This run uses the IHP SG13G2 PDK with a modified .lib file. The gates' delay, capacitance and power values were changed, so the results differ from those of the original IHP SG13G2. The other PDK files (.lef, .gds, wire RC) are unchanged.

--- config.mk ---
export PLATFORM = ihp-sg13g2
export DESIGN_NAME = led_bar_pwm
export DESIGN_NICKNAME = d
export VERILOG_FILES = /design/src/rtl/led_bar_pwm.sv
export SDC_FILE = /design/constraint.sdc
export NUM_CORES = 1
export LEC_CHECK = 0
export BUFFER_PORTS_ARGS = -buffer_cell sg13g2_buf_4
export CAP_MARGIN = 20
export CORE_ASPECT_RATIO = 0.9
export CORE_MARGIN = 18
export CORE_UTILIZATION = 35
export CTS_BUF_LIST = sg13g2_buf_2 sg13g2_buf_4 sg13g2_buf_8
export CTS_CLUSTER_DIAMETER = 150
export DETAILED_ROUTE_END_ITERATION = 7
export GPL_ROUTABILITY_DRIVEN = 0
export GPL_TIMING_DRIVEN = 0
export HOLD_SLACK_MARGIN = 0.06
export LIB_FILES = /design/modified/sg13g2_stdcell_typ_1p20V_25C.lib
export PLACE_DENSITY = 0.63
export SLEW_MARGIN = 10
export SYNTH_ARGS = -nofsm -noshare
export SYNTH_HDL_FRONTEND = slang
export SYNTH_SLANG_ARGS = --single-unit
--- constraint.sdc ---
create_clock -name clk -period 1.8 [get_ports clk]
set_input_delay 0.09 -clock clk [delete_from_list [all_inputs] [get_ports clk]]
set_output_delay 0.09 -clock clk [all_outputs]
set_load 0.01 [all_outputs]
--- src/rtl/led_bar_pwm.sv ---
// PWM bar-graph driver for eight LEDs.
// Level is latched once per PWM period so the bar never glitches mid-period.
module led_bar_pwm #(
    parameter int PRESC = 4
) (
    input  logic       clk,
    input  logic       rst,
    input  logic       en,
    input  logic [7:0] level,
    output logic [7:0] leds,
    output logic       period_start
);

    localparam logic [0:0] IDLE = 1'b0;
    localparam logic [0:0] RUN  = 1'b1;

    logic [0:0]       state;
    logic [PRESC-1:0] presc;
    logic [7:0]       phase;
    logic [7:0]       shadow;
    logic             tick;
    logic             wrap;
    logic [2:0]       k;
    logic [7:0]       thresh;
    logic [7:0]       bar;

    assign tick   = (presc == {PRESC{1'b1}});
    assign wrap   = tick && (phase == 8'hFF);
    assign k      = shadow[7:5];
    assign thresh = {shadow[4:0], 3'b000};

    // LEDs below k are solid, LED k carries the fractional duty
    always_comb begin
        bar = 8'h00;
        for (int i = 0; i < 8; i++) begin
            if (3'(i) < k)
                bar[i] = 1'b1;
            else if (3'(i) == k)
                bar[i] = (phase < thresh);
        end
    end

    always_ff @(posedge clk or posedge rst) begin
        if (rst) begin
            state        <= IDLE;
            presc        <= '0;
            phase        <= 8'h00;
            shadow       <= 8'h00;
            leds         <= 8'h00;
            period_start <= 1'b0;
        end else begin
            unique case (state)
                IDLE: begin
                    presc <= '0;
                    phase <= 8'h00;
                    leds  <= 8'h00;
                    if (en) begin
                        state        <= RUN;
                        shadow       <= level;
                        period_start <= 1'b1;
                    end else begin
                        period_start <= 1'b0;
                    end
                end
                RUN: begin
                    if (!en) begin
                        state        <= IDLE;
                        presc        <= '0;
                        phase        <= 8'h00;
                        leds         <= 8'h00;
                        period_start <= 1'b0;
                    end else begin
                        presc        <= presc + 1'b1;
                        leds         <= bar;
                        period_start <= wrap;
                        if (tick)
                            phase <= phase + 8'd1;
                        if (wrap)
                            shadow <= level;
                    end
                end
                default: state <= IDLE;
            endcase
        end
    end

endmodule
--- ihp-sg13g2_excerpts/config.mk ---
# Some lines of ihp-sg13g2/config.mk
# A value set with ?= is a default, which the design's own settings replace.
export DONT_USE_CELLS += \
sg13g2_lgcp_1 \
sg13g2_sighold \
sg13g2_slgcp_1 \
sg13g2_dfrbp_2
export IO_PLACER_V ?= Metal2
export IO_PLACER_H ?= Metal3
export MIN_ROUTING_LAYER    ?= Metal2
export MAX_ROUTING_LAYER    ?= Metal5
--- ihp-sg13g2_excerpts/tech.lef ---
# Some lines of ihp-sg13g2/lef/sg13g2_tech.lef
LAYER Metal1
  TYPE ROUTING ;
  DIRECTION HORIZONTAL ;
  PITCH 0.42 ;
  WIDTH 0.16 ;
END Metal1
LAYER Metal2
  TYPE ROUTING ;
  DIRECTION VERTICAL ;
  PITCH 0.48 ;
  WIDTH 0.20 ;
END Metal2
LAYER Metal3
  TYPE ROUTING ;
  DIRECTION HORIZONTAL ;
  PITCH 0.42 ;
  WIDTH 0.20 ;
END Metal3
LAYER Metal4
  TYPE ROUTING ;
  DIRECTION VERTICAL ;
  PITCH 0.48 ;
  WIDTH 0.20 ;
END Metal4
LAYER Metal5
  TYPE ROUTING ;
  DIRECTION HORIZONTAL ;
  PITCH 0.42 ;
  WIDTH 0.20 ;
END Metal5
# Some lines of ihp-sg13g2/lef/sg13g2_stdcell.lef
SITE CoreSite
  CLASS CORE ;
  SIZE 0.48 BY 3.78 ;
END CoreSite
--- ihp-sg13g2_excerpts/setRC.tcl ---
# Some lines of ihp-sg13g2/setRC.tcl
# Resistance in kohm and capacitance in pF, per um of wire. Final timing uses extracted values instead.
set_layer_rc -layer Metal2 -resistance 2.53519E-03 -capacitance 1.69121E-04
set_layer_rc -layer Metal3 -resistance 1.54329E-03 -capacitance 1.82832E-04
set_layer_rc -layer Metal4 -resistance 6.31424E-04 -capacitance 1.66454E-04
set_layer_rc -layer Metal5 -resistance 6.84051E-04 -capacitance 8.57431E-05
set_wire_rc -signal -resistance 2.07259E-03 -capacitance 1.73072E-04
set_wire_rc -clock -resistance 2.48603E-03 -capacitance 1.44812E-04
--- ihp-sg13g2_excerpts/modified/cells.lib ---
/* modified .lib: these are not the original PDK's values */
/* An excerpt, not the whole library; the values are the modified ones that the flow read. Cells:
   for some kinds of gate, the type with the most total area after synthesis of the first run. Some
   cells of the worst setup path after layout of the first run are included. Delay tables are given
   for some arcs of that path, cut to the rows and columns near its slews and loads. Of an arc's
   conditions, only those that set its delay on the path are kept. Further tables are examples, with
   their first few index points only. Everything else is left out. */
/* /design/modified/sg13g2_stdcell_typ_1p20V_25C.lib (modified) */
library (sg13g2_stdcell_typ_1p20V_25C) {
  delay_model : table_lookup;
  capacitive_load_unit (1,pf);
  leakage_power_unit : "1pW";
  time_unit : "1ns";
  voltage_unit : "1V";
  nom_voltage : 1.2;
  power_lut_template (POWER_7x7ds1) {
    variable_1 : input_transition_time;
    variable_2 : total_output_net_capacitance;
  }
  lu_table_template (TIMING_DELAY_7x7ds1) {
    variable_1 : input_net_transition;
    variable_2 : total_output_net_capacitance;
  }
  power_lut_template (passive_POWER_7x1ds1) {
    variable_1 : input_transition_time;
  }
  cell (sg13g2_a21oi_1) {
    area : 9.072;
    cell_leakage_power : 59.528;
    pin (Y) {
      direction : "output";
      function : "!((A1*A2)+B1)";
      max_capacitance : 0.3;
    }
    pin (A1) {
      direction : "input";
      capacitance : 0.00247141;
    }
    pin (A2) {
      direction : "input";
      capacitance : 0.00250058;
    }
    pin (B1) {
      direction : "input";
      capacitance : 0.0023602;
    }
  }
  cell (sg13g2_a22oi_1) {
    area : 10.8486;
    pin (Y) {
      direction : "output";
      function : "!((A1*A2)+(B1*B2))";
      max_capacitance : 0.3;
      timing () {
        related_pin : "B1";
        timing_sense : negative_unate;
        timing_type : combinational;
        when : "(A1 * !A2)";
        cell_fall (TIMING_DELAY_7x7ds1) {
          index_1 ("0.0186, 0.0966, 0.174, 0.3294");
          index_2 ("0.001, 0.0234");
          values ( \
            "0.0357534, 0.120596", \
            "0.0592172, 0.154495", \
            "0.0734821, 0.183234", \
            "0.0927772, 0.230326" \
          );
        }
      }
    }
    pin (A1) {
      direction : "input";
      capacitance : 0.00254496;
    }
    pin (A2) {
      direction : "input";
      capacitance : 0.00253847;
    }
    pin (B1) {
      direction : "input";
      capacitance : 0.00249105;
    }
    pin (B2) {
      direction : "input";
      capacitance : 0.00247262;
    }
  }
  cell (sg13g2_and4_1) {
    area : 14.5152;
    cell_leakage_power : 59.2445;
    pin (X) {
      direction : "output";
      function : "(A*B*C*D)";
      max_capacitance : 0.3;
      timing () {
        related_pin : "A";
        timing_sense : positive_unate;
        timing_type : combinational;
        cell_rise (TIMING_DELAY_7x7ds1) {
          index_1 ("0.0186, 0.0966, 0.174");
          index_2 ("0.001, 0.0234");
          values ( \
            "0.0944399, 0.163219", \
            "0.119404, 0.188753", \
            "0.139793, 0.209903" \
          );
        }
      }
    }
    pin (A) {
      direction : "input";
      capacitance : 0.00161144;
    }
    pin (B) {
      direction : "input";
      capacitance : 0.00169714;
    }
    pin (C) {
      direction : "input";
      capacitance : 0.00169401;
    }
    pin (D) {
      direction : "input";
      capacitance : 0.00169942;
    }
  }
  cell (sg13g2_buf_1) {
    area : 7.2576;
    cell_leakage_power : 40.8173;
    pin (X) {
      direction : "output";
      function : "A";
      max_capacitance : 0.3;
      timing () {
        related_pin : "A";
        timing_sense : positive_unate;
        timing_type : combinational;
        cell_fall (TIMING_DELAY_7x7ds1) {
          index_1 ("0.0186, 0.0966, 0.174");
          index_2 ("0.039, 0.0648, 0.108");
          values ( \
            "0.17704, 0.248208, 0.367221", \
            "0.219585, 0.290811, 0.409839", \
            "0.246167, 0.317583, 0.436562" \
          );
        }
      }
    }
    pin (A) {
      direction : "input";
      capacitance : 0.00181071;
    }
  }
  cell (sg13g2_dfrbpq_1) {
    area : 48.9888;
    cell_leakage_power : 229.732;
    pin (Q) {
      direction : "output";
      function : "IQ";
      max_capacitance : 0.3;
      timing () {
        related_pin : "CLK";
        timing_sense : non_unate;
        timing_type : rising_edge;
        cell_rise (TIMING_DELAY_7x7ds1) {
          index_1 ("0.0186, 0.0966");
          index_2 ("0.001, 0.0234");
          values ( \
            "0.154749, 0.21934", \
            "0.191944, 0.257105" \
          );
        }
      }
    }
    pin (CLK) {
      direction : "input";
      capacitance : 0.00210496;
      internal_power () {
        rise_power (passive_POWER_7x1ds1) {
          index_1 ("0.0186, 0.0966");
          values ( \
            "0.012041, 0.0116199" \
          );
        }
      }
    }
    pin (D) {
      direction : "input";
      capacitance : 0.00107891;
    }
    pin (RESET_B) {
      direction : "input";
      capacitance : 0.00386586;
    }
    ff (IQ,IQN) {
      clear : "RESET_B'";
      clocked_on : "CLK";
      next_state : "D";
    }
  }
  cell (sg13g2_inv_1) {
    area : 5.4432;
    cell_leakage_power : 24.5712;
    pin (Y) {
      direction : "output";
      function : "!(A)";
      max_capacitance : 0.3;
      timing () {
        related_pin : "A";
        timing_sense : negative_unate;
        timing_type : combinational;
        cell_rise (TIMING_DELAY_7x7ds1) {
          index_1 ("0.0186, 0.0966, 0.174");
          index_2 ("0.001, 0.0234");
          values ( \
            "0.0322866, 0.133288", \
            "0.0625384, 0.199985", \
            "0.0776511, 0.252817" \
          );
        }
      }
    }
    pin (A) {
      direction : "input";
      capacitance : 0.00209324;
    }
  }
  cell (sg13g2_mux2_1) {
    area : 18.144;
    cell_leakage_power : 184.754;
    pin (X) {
      direction : "output";
      function : "(!S*A0)+(S*A1)";
      max_capacitance : 0.3;
      timing () {
        related_pin : "S";
        timing_sense : negative_unate;
        timing_type : combinational;
        when : "(A0 * !A1)";
        cell_rise (TIMING_DELAY_7x7ds1) {
          index_1 ("0.174, 0.3294");
          index_2 ("0.001, 0.0234, 0.039");
          values ( \
            "0.179747, 0.253227, 0.299462", \
            "0.210906, 0.284453, 0.330754" \
          );
        }
      }
      internal_power () {
        related_pin : "S";
        rise_power (POWER_7x7ds1) {
          index_1 ("0.0186, 0.0966");
          index_2 ("0.001, 0.0234, 0.039");
          values ( \
            "0.00971214, 0.0101194, 0.0101488", \
            "0.00961441, 0.010001, 0.0100635" \
          );
        }
      }
    }
    pin (A0) {
      direction : "input";
      capacitance : 0.00266933;
    }
    pin (A1) {
      direction : "input";
      capacitance : 0.00276923;
    }
    pin (S) {
      direction : "input";
      capacitance : 0.0048483;
    }
  }
  cell (sg13g2_nand2_1) {
    area : 7.2576;
    cell_leakage_power : 48.7474;
    pin (Y) {
      direction : "output";
      function : "!(A*B)";
      max_capacitance : 0.3;
    }
    pin (A) {
      direction : "input";
      capacitance : 0.00297251;
    }
    pin (B) {
      direction : "input";
      capacitance : 0.00306746;
    }
  }
  cell (sg13g2_nand4_1) {
    area : 10.8864;
    pin (Y) {
      direction : "output";
      function : "!(A*B*C*D)";
      max_capacitance : 0.3;
      timing () {
        related_pin : "D";
        timing_sense : negative_unate;
        timing_type : combinational;
        cell_fall (TIMING_DELAY_7x7ds1) {
          index_1 ("0.0186, 0.0966");
          index_2 ("0.001, 0.0234");
          values ( \
            "0.112821, 0.35481", \
            "0.14796, 0.39438" \
          );
        }
      }
    }
    pin (A) {
      direction : "input";
      capacitance : 0.00295716;
    }
    pin (B) {
      direction : "input";
      capacitance : 0.00310065;
    }
    pin (C) {
      direction : "input";
      capacitance : 0.00311994;
    }
    pin (D) {
      direction : "input";
      capacitance : 0.00308932;
    }
  }
  cell (sg13g2_nor2_1) {
    area : 7.2576;
    cell_leakage_power : 34.8279;
    pin (Y) {
      direction : "output";
      function : "!(A+B)";
      max_capacitance : 0.3;
    }
    pin (A) {
      direction : "input";
      capacitance : 0.00237173;
    }
    pin (B) {
      direction : "input";
      capacitance : 0.00227687;
    }
  }
  cell (sg13g2_nor3_2) {
    area : 16.3296;
    pin (Y) {
      direction : "output";
      function : "!(A+B+C)";
      max_capacitance : 0.6;
      timing () {
        related_pin : "B";
        timing_sense : negative_unate;
        timing_type : combinational;
        cell_rise (TIMING_DELAY_7x7ds1) {
          index_1 ("0.0186, 0.0966, 0.174");
          index_2 ("0.001, 0.0468, 0.078");
          values ( \
            "0.0918705, 0.382541, 0.577436", \
            "0.126726, 0.423853, 0.619518", \
            "0.147403, 0.461038, 0.657077" \
          );
        }
      }
    }
    pin (A) {
      direction : "input";
      capacitance : 0.00449256;
    }
    pin (B) {
      direction : "input";
      capacitance : 0.0044864;
    }
    pin (C) {
      direction : "input";
      capacitance : 0.00434604;
    }
  }
  cell (sg13g2_o21ai_1) {
    area : 9.072;
    cell_leakage_power : 70.9184;
    pin (Y) {
      direction : "output";
      function : "!((A1+A2)*B1)";
      max_capacitance : 0.3;
      timing () {
        related_pin : "A1";
        timing_sense : negative_unate;
        timing_type : combinational;
        cell_rise (TIMING_DELAY_7x7ds1) {
          index_1 ("0.0186, 0.0966");
          index_2 ("0.001, 0.0234, 0.039");
          values ( \
            "0.101599, 0.339913, 0.503096", \
            "0.144929, 0.389169, 0.552781" \
          );
        }
      }
    }
    pin (A1) {
      direction : "input";
      capacitance : 0.00316926;
    }
    pin (A2) {
      direction : "input";
      capacitance : 0.00314016;
    }
    pin (B1) {
      direction : "input";
      capacitance : 0.00301705;
    }
  }
  cell (sg13g2_xnor2_1) {
    area : 14.5152;
    cell_leakage_power : 116.86;
    pin (Y) {
      direction : "output";
      function : "!(A^B)";
      max_capacitance : 0.3;
      timing () {
        related_pin : "A";
        timing_sense : non_unate;
        timing_type : combinational;
        cell_rise (TIMING_DELAY_7x7ds1) {
          index_1 ("0.0186, 0.0966, 0.174");
          index_2 ("0.001, 0.0234");
          values ( \
            "0.056028, 0.192007", \
            "0.0843959, 0.22514", \
            "0.102019, 0.253758" \
          );
        }
      }
      internal_power () {
        related_pin : "B";
        rise_power (POWER_7x7ds1) {
          index_1 ("0.0186, 0.0966, 0.174");
          index_2 ("0.001, 0.0234, 0.039");
          values ( \
            "0.0133638, 0.0133083, 0.0130051", \
            "0.0127973, 0.0130622, 0.0129978", \
            "0.0128067, 0.0130856, 0.0129932" \
          );
        }
      }
    }
    pin (A) {
      direction : "input";
      capacitance : 0.00404769;
    }
    pin (B) {
      direction : "input";
      capacitance : 0.00366358;
    }
  }
}
# results with the modified .lib
After elaboration in Yosys (flattened, before gate mapping):

Index checks and enable logic that the tools add are counted.
Widths: inputs -> output; s select.

* output and inout port bits: 9
* word-level logic and storage cells: 62
* register bits after elaboration: 30

* mux-type cells: 29
* bitwise gates (word level): 1
* add/sub/neg operators: 2
* reductions and logical operators: 3
* order comparisons: 8
* equal/unequal tests: 13

Operators with widths (count)
* $mux 8: 6
* $pmux 8 s2: 3
* $mux 1: 17
* $eq 3x3->1 const A: 4
* $lt 3x3->1 const A: 3
* $add 8x1->8 const B: 1
* $eq 8x8->1 const B: 1
* $lt 8x8->1: 1
* $pmux 4 s2: 1
* $eq 2x3->1 const A: 2
* $lt 1x3->1 const A: 2
* $lt 2x3->1 const A: 2
* $add 4x1->4 const B: 1
* $eq 4x4->1 const B: 1
* $mux 4: 1
* $ne 2x2->1 const B: 2
* $eq 1x3->1 const A: 1
* $logic_not 3->1: 1
* $ne 3x2->1 const B: 1
* $reduce_and 3->1: 1
* $ne 2x1->1 const B: 1
* $pmux 1 s2: 1
* $logic_and 1x1->1: 1
* $not 1->1: 1

Depth between registers and ports, before layout:

Gate-level depths: netlist of the first run.

* depth in word-level cells: 5
* gate-level depth with buffers: 5
* gate-level depth less buffers: 4

Least setup slack after synthesis of the first run:

Ideal clock, no wire load.

* path kind: reg2reg
* start point: reg presc[1]
* end point: reg shadow[5]
* arrival: 1.102 ns
* cell stages (with the launch flop): 6
* slack: 0.580 ns
* setup time: 0.118 ns
* clock period less this slack: 1.220 ns
* data required time: 1.682 ns
* path through: dfrbpq_1 > nand4_1 > nor3_2 > a22oi_1 > buf_4 > mux2_1

* word-level cells in the longest chain between the ends: 4

Ends and longest elaborated chain
* start: declaration: RTL line 18 `logic [PRESC-1:0] presc;`
* start signal: assignment: RTL line 73 `presc <= presc + 1'b1;`
* $eq 4x4->1: RTL line 27 `assign tick = (presc == {PRESC{1'b1}});`
* $logic_and 1x1->1: RTL line 28 `assign wrap = tick && (phase == 8'hFF);`
* $ne 2x1->1 (no line)
* $reduce_and 3->1 (no line)
* end signal: assignment: RTL line 59 `shadow <= level;`
* end signal: assignment: RTL line 79 `shadow <= level;`
* end: declaration: RTL line 20 `logic [7:0] shadow;`

Every way passes these cells.
A chain may end at the register's enable or synchronous reset.

Worst setup path after layout of the first run:

* start point: reg presc[0]
* end point: reg shadow[5]

The elaborated chain is that of the path after synthesis.

Cells and area after synthesis of the first run, for the excerpt's cell types:

Instances and area
* dfrbpq_1: count 30, total area 1469.7 sq um
* mux2_1: count 8, total area 145.2 sq um
* xnor2_1: count 9, total area 130.6 sq um
* nor2_1: count 17, total area 123.4 sq um
* nand2_1: count 7, total area 50.8 sq um
* o21ai_1: count 5, total area 45.4 sq um
* inv_1: count 8, total area 43.5 sq um
* a21oi_1: count 4, total area 36.3 sq um
* buf_1: count 4, total area 29.0 sq um
* nor3_2: count 1, total area 16.3 sq um
* and4_1: count 1, total area 14.5 sq um
* nand4_1: count 1, total area 10.9 sq um
* a22oi_1: count 1, total area 10.8 sq um
* types not in the excerpt (10): count 25, total area 257.6 sq um
* total: count 121, total area 2384.1 sq um

Cell delays on the worst setup path of the routed design of the first run:

With extracted wires. A load is pins plus wire; the timer also models wire resistance, so a delay can differ from the table's value at that load.

* path kind: reg2reg
* clock arrival at the launching flip-flop: 0.2632 ns

Arc by arc
* dfrbpq_1: timing arc CLK->Q, edge in and out rise->rise, wire delay to the input 0.0000 ns, slew at the input 0.0430 ns, fanout 5, load capacitance 0.0212 pF, cell delay 0.2248 ns, output arrival 0.4880 ns
* nand4_1: timing arc D->Y, edge in and out rise->fall, wire delay to the input 0.0002 ns, slew at the input 0.0925 ns, fanout 1, load capacitance 0.0031 pF, cell delay 0.1696 ns, output arrival 0.6578 ns
* buf_2: timing arc A->X, edge in and out fall->fall, wire delay to the input 0.0000 ns, slew at the input 0.1059 ns, fanout 5, load capacitance 0.0234 pF, cell delay 0.1622 ns, output arrival 0.8200 ns
* nor3_2: timing arc B->Y, edge in and out fall->rise, wire delay to the input 0.0006 ns, slew at the input 0.0614 ns, fanout 2, load capacitance 0.0107 pF, cell delay 0.1733 ns, output arrival 0.9940 ns
* a22oi_1: timing arc B1->Y, edge in and out rise->fall, wire delay to the input 0.0001 ns, slew at the input 0.1682 ns, fanout 1, load capacitance 0.0058 pF, cell delay 0.0958 ns, output arrival 1.0898 ns
* buf_4: timing arc A->X, edge in and out fall->fall, wire delay to the input 0.0001 ns, slew at the input 0.0685 ns, fanout 2, load capacitance 0.0086 pF, cell delay 0.1136 ns, output arrival 1.2035 ns
* buf_1: timing arc A->X, edge in and out fall->fall, wire delay to the input 0.0000 ns, slew at the input 0.0290 ns, fanout 8, load capacitance 0.0481 pF, cell delay 0.2073 ns, output arrival 1.4109 ns
* mux2_1: timing arc S->X, edge in and out fall->rise, wire delay to the input 0.0004 ns, slew at the input 0.1897 ns, fanout 1, load capacitance 0.0027 pF, cell delay 0.1885 ns, output arrival 1.5998 ns

* arrival: 1.5998 ns
* data required time: 1.9478 ns
* slack: 0.3480 ns

# results with the modified .lib
==> impl_metrics.py, run 1 <==
metrics = {
    "synth": {
        "avgSynthCellArea_um2": 19.7,
        "syn-num-nets": 132,
        "yosys.cell_types.count": 23,
        "synth-warning-count": 1,
        "synth_cells": 121,
        "ys_ff_latch": 30,
        "seq_area_frac_synth_pct": 61.6,
        "syn_area_mm2": 0.00238,
    },
    "die": {
        "rows": 20,
        "die_h_um": 114,
        "dieArea_mm2": 0.0141,
        "core_mm2": 0.00653,
        "pin_count": 20,
        "start_util_pct": 36.5,
        "n_tap_cell": 0,
        "die_w_um": 123,
    },
    "worst_setup_path": {
        "crit_path_end": "shadow[5]",
        "r2r_end": "shadow[5]",
        "slowest_stage": "dfrbpq_1",
        "r2r-start": "presc[0]",
        "critPathMaxStageDelay_ns": 0.22,
        "crit_path_start": "presc[0]",
        "crit_path_max_fanout": 8,
        "rrSetupSlack_ns": 0.35,
        "worstPathArrival_ns": 1.60,
        "crit_type": "reg -> reg",
        "worstSetupEndpointType": "register",
        "worstPathRequired_ns": 1.95,
        "r2r_cells": 7,
        "crit_path_cell_trace": "nand4_1 > buf_2 > nor3_2 > a22oi_1 > buf_4 > buf_1 > mux2_1",
        "startpoint_type": "register",
    },
    "global_route": {
        "grt_use_metal3_pct": 6.38,
        "grt_pass1_vias": 1043,
        "metal4_usage_pct": 0,
        "grt_max_degree": 9,
        "grt_remaining_overflow": 0,
        "busiest_layer": "Metal2",
        "grt_pass1_wl_um": 6450,
        "grt_util_metal2_pct": 12.2,
        "grtUsageTotal_pct": 4.41,
        "antenna_found_initial": 0,
    },
    "sta": {
        "fin_crit_ns": 1.45,
        "clock.fmax_mhz": 689,
        "setup_viol": 0,
        "rsz0062_at_grt": "false",
        "fin_crit_sh_pct": 80.7,
        "drv_fanout": 0,
        "finalClockSkew_ns": 0.00608,
        "tightest_slew_ns": 0.252,
        "maxSlewViolCount": 0,
        "finalHoldViolations": 0,
        "tns_ns": 0,
        "relSlewSlack_pct": 89.9,
    },
    "layout": {
        "layout.nets": 180,
        "area.growth.synth_to_final_pct": 26.5,
        "register_area_mm2": 0.00147,
        "multi_input_area_um2": 827,
        "n_antenna_cell": 0,
        "fin_cells": 169,
        "drive_gt1_share_pct": 18.3,
        "n_fill_cell": 388,
    },
    "power": {
        "max-vdd-ir-drop_mv": 2.52,
        "cellPowerDensity_mw_per_mm2": 542,
        "leakagePower_uw": 0.171,
    },
    "drt": {
        "firstDrtPassIters": 6,
        "final_antenna_net_count": 0,
        "routed_via_density": 5.53,
        "metal2Wirelength_um": 2210,
        "route.metal4.wl_um": 26,
        "drcViolationCount": 0,
        "wl_metal3_um": 1610,
        "vias": 934,
        "wl_um": 3840,
        "routedWlPerCell_um": 22.7,
        "drt_iter0_markers": 60,
    },
    "run_status": {
        "outcome": "finished clean",
    },
    "clock_tree": {
        "root_buffer": "buf_4",
        "clk_pin_slew_ns": 0.04,
        "clk_latency_ns": 0.27,
        "cts_htree_levels": 3,
        "cts_tree": "built",
        "clock-sinks": 30,
        "numCtsBuffers": 9,
        "cts_buffer_depth": 2,
    },
    "placed_design": {
        "dp_cells": 147,
        "dp_hpwl_um": 2850,
        "port_buffers": 19,
    },
    "flow_run": {
        "maxCapViolations": 0,
    },
    "hold_path": {
        "hp-class": "in -> async",
    },
}
## routing by layer
metal / part of all wire [%] / vias to the layer above
Metal4: 0.68 / 0
Metal5: 0 / -
Metal1: - / 522
Metal2: 58 / 404
Metal3: 42 / 8
## power breakdown
group | switching (uW) | internal, uW
Combinational | 39.0 | 96.7
Clock | 134 | 316
Sequential | 16.8 | 1030
## cells in the mapped netlist
library cell | n | area share, %
nand3_1 | 5 | 1.9
inv_1 | 8 | 1.8
and2_1 | 1 | 0.38
nor2_1 | 17 | 5.2
nand4_1 | 1 | 0.46
a221oi_1 | 1 | 0.61
a22oi_1 | 1 | 0.46
o21ai_1 | 5 | 1.9
xnor2_1 | 9 | 5.5
mux2_1 | 8 | 6.1
buf_4 | 1 | 0.61
nand2_1 | 7 | 2.1
nor3_2 | 1 | 0.68
nand2b_1 | 1 | 0.38
xor2_1 | 2 | 1.2
dfrbpq_1 | 30 | 62
and4_1 | 1 | 0.61
nor2b_1 | 6 | 2.3
nor4_1 | 3 | 1.4
a21o_1 | 1 | 0.53
buf_1 | 4 | 1.2
nor3_1 | 4 | 1.5
a21oi_1 | 4 | 1.5
## registers in the layout, summed over array words and instances (netlist names)
register	cells
leds	8
period_start	1
phase	8
shadow	8
presc	4
state	1
## area by class of cell
type	instances	area share (%)
sequential	30	48.7
multi-input combinational	78	27.4
timing repair buffer	37	16.2
clock buffer	9	4.33
buffer	5	1.44
inverter	8	1.44
clock inverter	2	0.361
## timing repair
| action | 4_1_cts | 5_1_grt |
|---|---|---|
| resized for setup | 0 | 0 |
| endpoints found under the setup margin | 0 | 8 |
| endpoints found under the hold margin | 9 | 0 |
| setup buffers | 0 | 2 |
| hold buffers | 9 | 0 |
## worst max-delay path: cells and delay by family (launching register included)
kind / cells / cell delay, ns
and+or+nand+nor: 2 / 0.34
buffers and inverters: 3 / 0.48
AOI/OAI and AO/OA: 1 / 0.10
DFF: 1 / 0.22
muxes: 1 / 0.19
## worst min path at each step
stage / end / from / slack (ns)
finish: shadow[7] / rst / 0.26
CTS: shadow[7] / rst / 0.26
global placement: state / en / 0.21
detailed placement: state / en / 0.21
global route: shadow[7] / rst / 0.29
floorplan: state / en / 0.12
## placed cells by master, fill, tap and decap left out, types with 6 or more instances in the layout
cell	Yosys	routed
inv_1	8	10
buf_4	1	29
mux2_1	8	8
nand2_1	7	7
xnor2_1	9	9
dlygate4sd3_1	0	9
dfrbpq_1	30	30
buf_1	4	12
nor2_1	17	17
nor2b_1	6	6
## cells by family (layout without fill, tap and decap cells)
| logic type | Yosys count | after routing | synth area share, % |
|---|---|---|---|
| multiplexers | 8 | 8 | 6.09 |
| buffers and inverters | 13 | 61 | 3.65 |
| AND/OR/NAND/NOR | 47 | 47 | 16.9 |
| XOR/XNOR | 11 | 11 | 6.70 |
| AO/OA/AOI/OAI | 12 | 12 | 5.02 |
| flip-flops | 30 | 30 | 61.6 |
## through the flow
stage | util, % | hold WS (ns) | total power [uW] | worst slack (ns) | instance area [um2]
floorplan | - | 0.122 | 1110 | 0.580 | 2380
global placement | 40.7 | 0.214 | 1170 | 0.349 | 2660
detailed placement | 41.5 | 0.213 | 1180 | 0.0423 | 2710
CTS | 45.9 | 0.262 | 1640 | 0.0242 | 3000
global route | 46.2 | 0.293 | 1690 | 0.211 | 3020
finish | 46.2 | 0.259 | 1630 | 0.348 | 3020
(Power assumes the default switching activity.)
==> run 2, diff against run 1 <==
--- a/config.mk
+++ b/config.mk
@@ -5,6 +5,7 @@
 export SDC_FILE = /design/constraint.sdc
 export NUM_CORES = 1
 export LEC_CHECK = 0
+export ABC_AREA = 1
 export BUFFER_PORTS_ARGS = -buffer_cell sg13g2_buf_4
 export CAP_MARGIN = 20
 export CORE_ASPECT_RATIO = 0.9
==> constraint.sdc (replaced) <==
create_clock -name clk -period 1.35 [get_ports clk]
set_input_delay 0.0675 -clock clk [delete_from_list [all_inputs] [get_ports clk]]
set_output_delay 0.0675 -clock clk [all_outputs]
set_load 0.01 [all_outputs]
# results with the modified .lib
==> impl_metrics.py, run 2 <==
metrics = {
    "run_status": {
        "outcome": "finished clean",
    },
    "global_route": {
        "grt_remaining_overflow": 0,
        "grt_pass1_wl_um": 6460,
        "grt_max_degree": 9,
        "grtUsageTotal_pct": 4.29,
        "antenna_found_initial": 0,
        "grt_pass1_vias": 1101,
    },
    "die": {
        "dieArea_mm2": 0.0141,
        "die_h_um": 114,
        "pin_count": 20,
        "n_tap_cell": 0,
        "core_mm2": 0.00657,
        "rows": 20,
        "die_w_um": 123,
        "start_util_pct": 36.5,
    },
    "clock_tree": {
        "clock-sinks": 30,
        "clk_pin_slew_ns": 0.04,
        "cts-resized-gates": 0,
        "numCtsBuffers": 9,
        "cts_tree": "built",
        "root_buffer": "buf_4",
        "cts_buffer_depth": 2,
        "clk_latency_ns": 0.27,
        "cts_htree_levels": 3,
    },
    "synth": {
        "synth_most_common_cell": "dfrbpq_1",
        "synth_top_flop_cell": "dfrbpq_1",
        "avgSynthCellArea_um2": 17.4,
        "ys_top_cells_by_count": "30 x dfrbpq_1, 29 x a21oi_1, 25 x inv_1, 10 x nor2_1, 7 x nor3_1",
        "yosys.area.top_type": "dfrbpq_1",
        "synth_area_leaders": "dfrbpq_1 61%, a21oi_1 11%, inv_1 5.7%",
        "yosys.cell_types.count": 21,
        "syn_area_mm2": 0.00240,
        "synthSimpleGateAreaFrac_pct": 16.9,
        "ys_ff_latch": 30,
        "synth_cells": 138,
        "synth_compound_area_share_pct": 13.9,
        "seq_area_frac_synth_pct": 61.4,
        "synth_xor_area_share_pct": 0,
        "syn-num-nets": 149,
        "muxShareOfSynthArea_pct": 0,
        "synth_top_area_share_pct": 61.4,
        "synth-warning-count": 1,
        "synth_comb_area_leader": "simple AND/OR/NAND/NOR gates",
    },
    "power": {
        "cellPowerDensity_mw_per_mm2": 696,
        "p_int_uw": 1890,
        "clkPwrFrac_pct": 27.8,
        "leakagePower_uw": 0.170,
        "p_switching_uw": 246,
        "power_frac_comb_pct": 8.0,
        "sw_frac_of_total_pct": 11.5,
        "max-vdd-ir-drop_mv": 3.69,
        "seqPwrFrac_pct": 64.2,
    },
    "layout": {
        "stdcell_area_mm2": 0.00308,
        "mostFrequentLayoutCell": "dfrbpq_1",
        "n_antenna_cell": 0,
        "layout.nets": 204,
        "final_cell_mix": "30 x dfrbpq_1, 29 x a21oi_1, 29 x buf_4",
        "n_fill_cell": 388,
        "area.growth.synth_to_final_pct": 28.4,
        "top_regs": "leds x8, phase x8, shadow x8",
        "drive_gt1_share_pct": 21.2,
    },
    "drt": {
        "routed_via_density": 5.45,
        "firstDrtPassIters": 4,
        "vias": 1051,
        "drt_iter0_markers": 45,
        "wl_um": 3830,
        "final_antenna_net_count": 0,
        "routedWlPerCell_um": 19.8,
        "drcViolationCount": 0,
    },
    "worst_setup_path": {
        "worstSetupEndpointType": "register",
        "crit_type": "reg -> reg",
        "worstPathArrival_ns": 1.34,
        "startpoint_type": "register",
        "crit_path_max_fanout": 8,
        "worstPathRequired_ns": 1.49,
    },
    "sta": {
        "fin_crit_sh_pct": 88.3,
        "finalHoldViolations": 0,
        "maxSlewViolCount": 0,
        "drv_fanout": 0,
        "fin_crit_ns": 1.19,
        "fin_hold_ws_ns": 0.0858,
        "setup_viol": 0,
        "rsz0062_at_grt": "false",
        "clock.fmax_mhz": 839,
        "finalClockSkew_ns": 0.00696,
        "worst_slack_ns": 0.157,
        "tightest_slew_ns": 0.243,
        "relSlewSlack_pct": 90.3,
    },
    "placed_design": {
        "postPlaceCellArea_mm2": 0.00274,
        "dp_hpwl_um": 2890,
        "port_buffers": 19,
        "post-place-ws_ns": -0.237,
    },
    "flow_run": {
        "maxCapViolations": 0,
    },
    "hold_path": {
        "hp-class": "in -> reg",
    },
}
[run 2: cell count changes in the layout (fill, tap and decap cells not counted), moves of 5 or more]
cell / previous run / this run
inv_1: 10 / 27
xnor2_1: 9 / 0
nor2_1: 17 / 10
a21oi_1: 4 / 29
and2_1: 1 / 6
mux2_1: 8 / 0
[run 2: cells by family (layout without fill, tap and decap cells)]
kind of cell | count (synthesis) | after routing
and+or+nand+nor | 43 | 43
AOI/OAI and AO/OA | 36 | 36
DFF | 30 | 30
buffers and inverters | 29 | 84
[run 2: metrics by stage]
step	utilization [%]	TNS, ns	power [uW]	std cells
after global routing	46.8	0	2210	193
after global placement	40.7	0	1520	157
final	46.8	0	2140	193
after detailed placement	41.7	-1.55	1530	166
after CTS	46.0	0	2150	186
after floorplan	-	0	1450	138
[run 2: what timing repair did]
item / 4_1_cts / 5_1_grt
endpoints found under the hold margin: 9 / 0
setup buffers: 0 / 7
endpoints found under the setup margin: 0 / 13
hold buffers: 9 / 0
[run 2: layout make-up]
cell class	instances	area [um2]	area share, %
plain buffers	2	38.1	1.24
clock buffers	9	131	4.25
clock inverters	2	10.9	0.354
inverters	27	151	4.90
multi-input cells	79	737	24.0
flip-flops and latches	30	1470	47.8
repair buffers	44	539	17.5
[run 2: path summary, 6_finish.rpt]
check,cells past startpoint,startpoint,slack (ns),endpoint
worst max-delay path,8,presc[0],0.16,shadow[6]
worst min-delay path,4,en,0.09,shadow[7]
worst max register to register,8,presc[0],0.16,shadow[6]
worst min register to register,2,shadow[5],0.27,shadow[5]
max in group asynchronous,4,rst,0.88,shadow[1]
min in group asynchronous,4,rst,0.40,leds[7]
[run 2: metal layers]
layer	up-vias	global-route usage (%)	wire length, um
Metal5	-	0	0
Metal4	0	0.0352	91
Metal1	581	-	-
Metal3	19	6.28	1670
Metal2	451	11.8	2070
[run 2: power groups by stage]
stage / Sequential, uW / Combinational [uW] / Clock, uW
6_report: 1370 / 171 / 594
5_1_grt: 1380 / 188 / 647
4_1_cts: 1370 / 172 / 607
3_5_place_dp: 1390 / 145 / 0
3_3_place_gp: 1390 / 133 / 0
2_1_floorplan: 1390 / 62.5 / 0
[run 2: worst max-delay path, cell delays in order, from the launching register on]
cell and delay, ns:
dfrbpq_1 0.19, and2_2 0.10, nand2_2 0.07, nor2_2 0.16, a21oi_1 0.12, inv_2 0.07, buf_1 0.18, a21oi_1 0.11
a21oi_1 0.07
==> run 3, diff against run 2 <==
--- a/config.mk
+++ b/config.mk
@@ -19,6 +19,7 @@
 export HOLD_SLACK_MARGIN = 0.06
 export LIB_FILES = /design/modified/sg13g2_stdcell_typ_1p20V_25C.lib
 export PLACE_DENSITY = 0.63
+export REMOVE_ABC_BUFFERS = 1
 export SLEW_MARGIN = 10
 export SYNTH_ARGS = -nofsm -noshare
 export SYNTH_HDL_FRONTEND = slang
# results with the modified .lib
==> impl_metrics.py, run 3 (synthesis results as in run 2) <==
metrics = {
    "run_status": {
        "outcome": "finished clean",
    },
    "clock_tree": {
        "root_buffer": "buf_4",
        "cts_buffer_depth": 2,
        "clock-sinks": 30,
        "cts-resized-gates": 0,
        "cts_htree_levels": 3,
        "clk_pin_slew_ns": 0.04,
        "numCtsBuffers": 9,
        "cts_tree": "built",
        "clk_latency_ns": 0.27,
    },
    "sta": {
        "finalHoldViolations": 0,
        "tightest_slew_ns": 0.270,
        "fin_crit_ns": 1.23,
        "setup_viol": 0,
        "relSlewSlack_pct": 89.2,
        "finalClockSkew_ns": 0.00597,
        "maxSlewViolCount": 0,
        "clock.fmax_mhz": 811,
        "fin_crit_sh_pct": 91.3,
        "drv_fanout": 0,
    },
    "die": {
        "n_tap_cell": 0,
        "start_util_pct": 36.5,
        "pin_count": 20,
        "die_h_um": 114,
        "dieArea_mm2": 0.0141,
        "rows": 20,
        "core_mm2": 0.00657,
        "die_w_um": 123,
    },
    "layout": {
        "top_regs": "leds x8, phase x8, shadow x8",
        "mostFrequentLayoutCell": "dfrbpq_1",
        "fin_cells": 194,
        "layout.nets": 205,
        "stdcell_area_mm2": 0.00306,
        "area.growth.synth_to_final_pct": 27.7,
        "final_cell_mix": "30 x dfrbpq_1, 29 x a21oi_1, 28 x buf_4",
        "n_fill_cell": 393,
        "drive_gt1_share_pct": 20.1,
        "n_antenna_cell": 0,
    },
    "power": {
        "cellPowerDensity_mw_per_mm2": 701,
        "power_uw": 2140,
        "leakagePower_uw": 0.170,
        "max-vdd-ir-drop_mv": 5.86,
    },
    "worst_setup_path": {
        "worstPathRequired_ns": 1.49,
        "slowest_stage": "dlygate4sd3_1",
        "crit_path_frequent_cell": "buf_1",
        "worstPathArrival_ns": 1.37,
        "crit_path_cell_trace": "dlygate4sd3_1 > buf_4 > inv_1 > nor2_2 > buf_1 > buf_1 > nand3_1 > nor2_1",
        "crit_buf_inv": 5,
        "crit_type": "in -> reg",
        "critPathMaxStageDelay_ns": 0.44,
        "worstSetupEndpointType": "register",
        "startpoint_type": "primary input",
        "crit_path_max_fanout": 3,
        "crit_family": "buffers and inverters",
    },
    "drt": {
        "routedWlPerCell_um": 20.6,
        "final_antenna_net_count": 0,
        "firstDrtPassIters": 4,
        "routed_via_density": 5.47,
        "drt_iter0_markers": 72,
        "wl_um": 4000,
        "vias": 1061,
        "drcViolationCount": 0,
    },
    "placed_design": {
        "postPlaceCellArea_mm2": 0.00271,
        "dp_cells": 165,
        "dp_hpwl_um": 2860,
        "port_buffers": 19,
    },
    "flow_run": {
        "maxCapViolations": 0,
    },
    "global_route": {
        "grtUsageTotal_pct": 4.29,
        "grt_max_degree": 9,
        "grt_pass1_vias": 1115,
        "grt_pass1_wl_um": 6510,
        "grt_remaining_overflow": 0,
        "antenna_found_initial": 0,
    },
    "hold_path": {
        "hp-class": "in -> async",
    },
}
run 3: cell types whose count changed in the layout (fill, tap and decap cells not counted), sizes merged:
cell,before,now
buf,46,47
run 3: worst reg2reg max path: stages, from the launching register on:
cell and delay (ns):
dfrbpq_1 0.19, and2_2 0.10, nand2_2 0.08, nor2_2 0.16, a21oi_1 0.13, inv_2 0.08, buf_1 0.19, a21oi_1 0.09
a21oi_1 0.06
run 3: path summary, 6_finish.rpt:
check	from	to	slack (ns)	depth (start not counted)
worst max register to register	presc[0]	shadow[2]	0.16	8
min in group clk	presc[0]	presc[0]	0.27	1
worst min register to register	presc[0]	presc[0]	0.27	1
max in group asynchronous	rst	presc[0]	0.49	5
worst min-delay path	rst	presc[2]	0.19	3
worst max-delay path	en	leds[6]	0.12	8
run 3: layer usage:
metal / routed length (um) / vias up / global-route usage (%)
Metal2: 2370 / 463 / 12.0
Metal1: - / 584 / -
Metal4: 68 / 0 / 0
Metal5: 0 / - / 0
Metal3: 1560 / 14 / 6.11
run 3: cell type report:
cell class	instances	area, um2	share of cell area (%)
Sequential cell	30	1470	48.0
Clock inverter	2	10.9	0.356
Timing Repair Buffer	47	561	18.3
Inverter	27	151	4.92
Clock buffer	9	131	4.27
Multi-Input combinational cell	79	737	24.1
run 3: through the flow:
stage | setup WS (ns) | hold WS [ns] | TNS, ns | utilization (%)
after floorplan | 0.379 | 0.0994 | 0 | -
after global placement | 0.0993 | 0.209 | 0 | 40.1
after detailed placement | 0.122 | 0.259 | 0 | 41.2
after CTS | 0.0675 | 0.182 | 0 | 45.6
after global routing | -0.00286 | 0.186 | -0.00286 | 46.6
final | 0.117 | 0.185 | 0 | 46.6
run 3: repair_timing:
action | CTS | global route
hold buffers | 9 | 0
endpoints found under the hold margin | 8 | 0
setup endpoints to repair | 0 | 15
setup buffers | 0 | 9
run 3: report_power, final:
part / switching (uW) / total [uW] / internal (uW)
clock network: 182 / 604 / 421
registers: 15.1 / 1370 / 1360
logic: 57.7 / 168 / 110
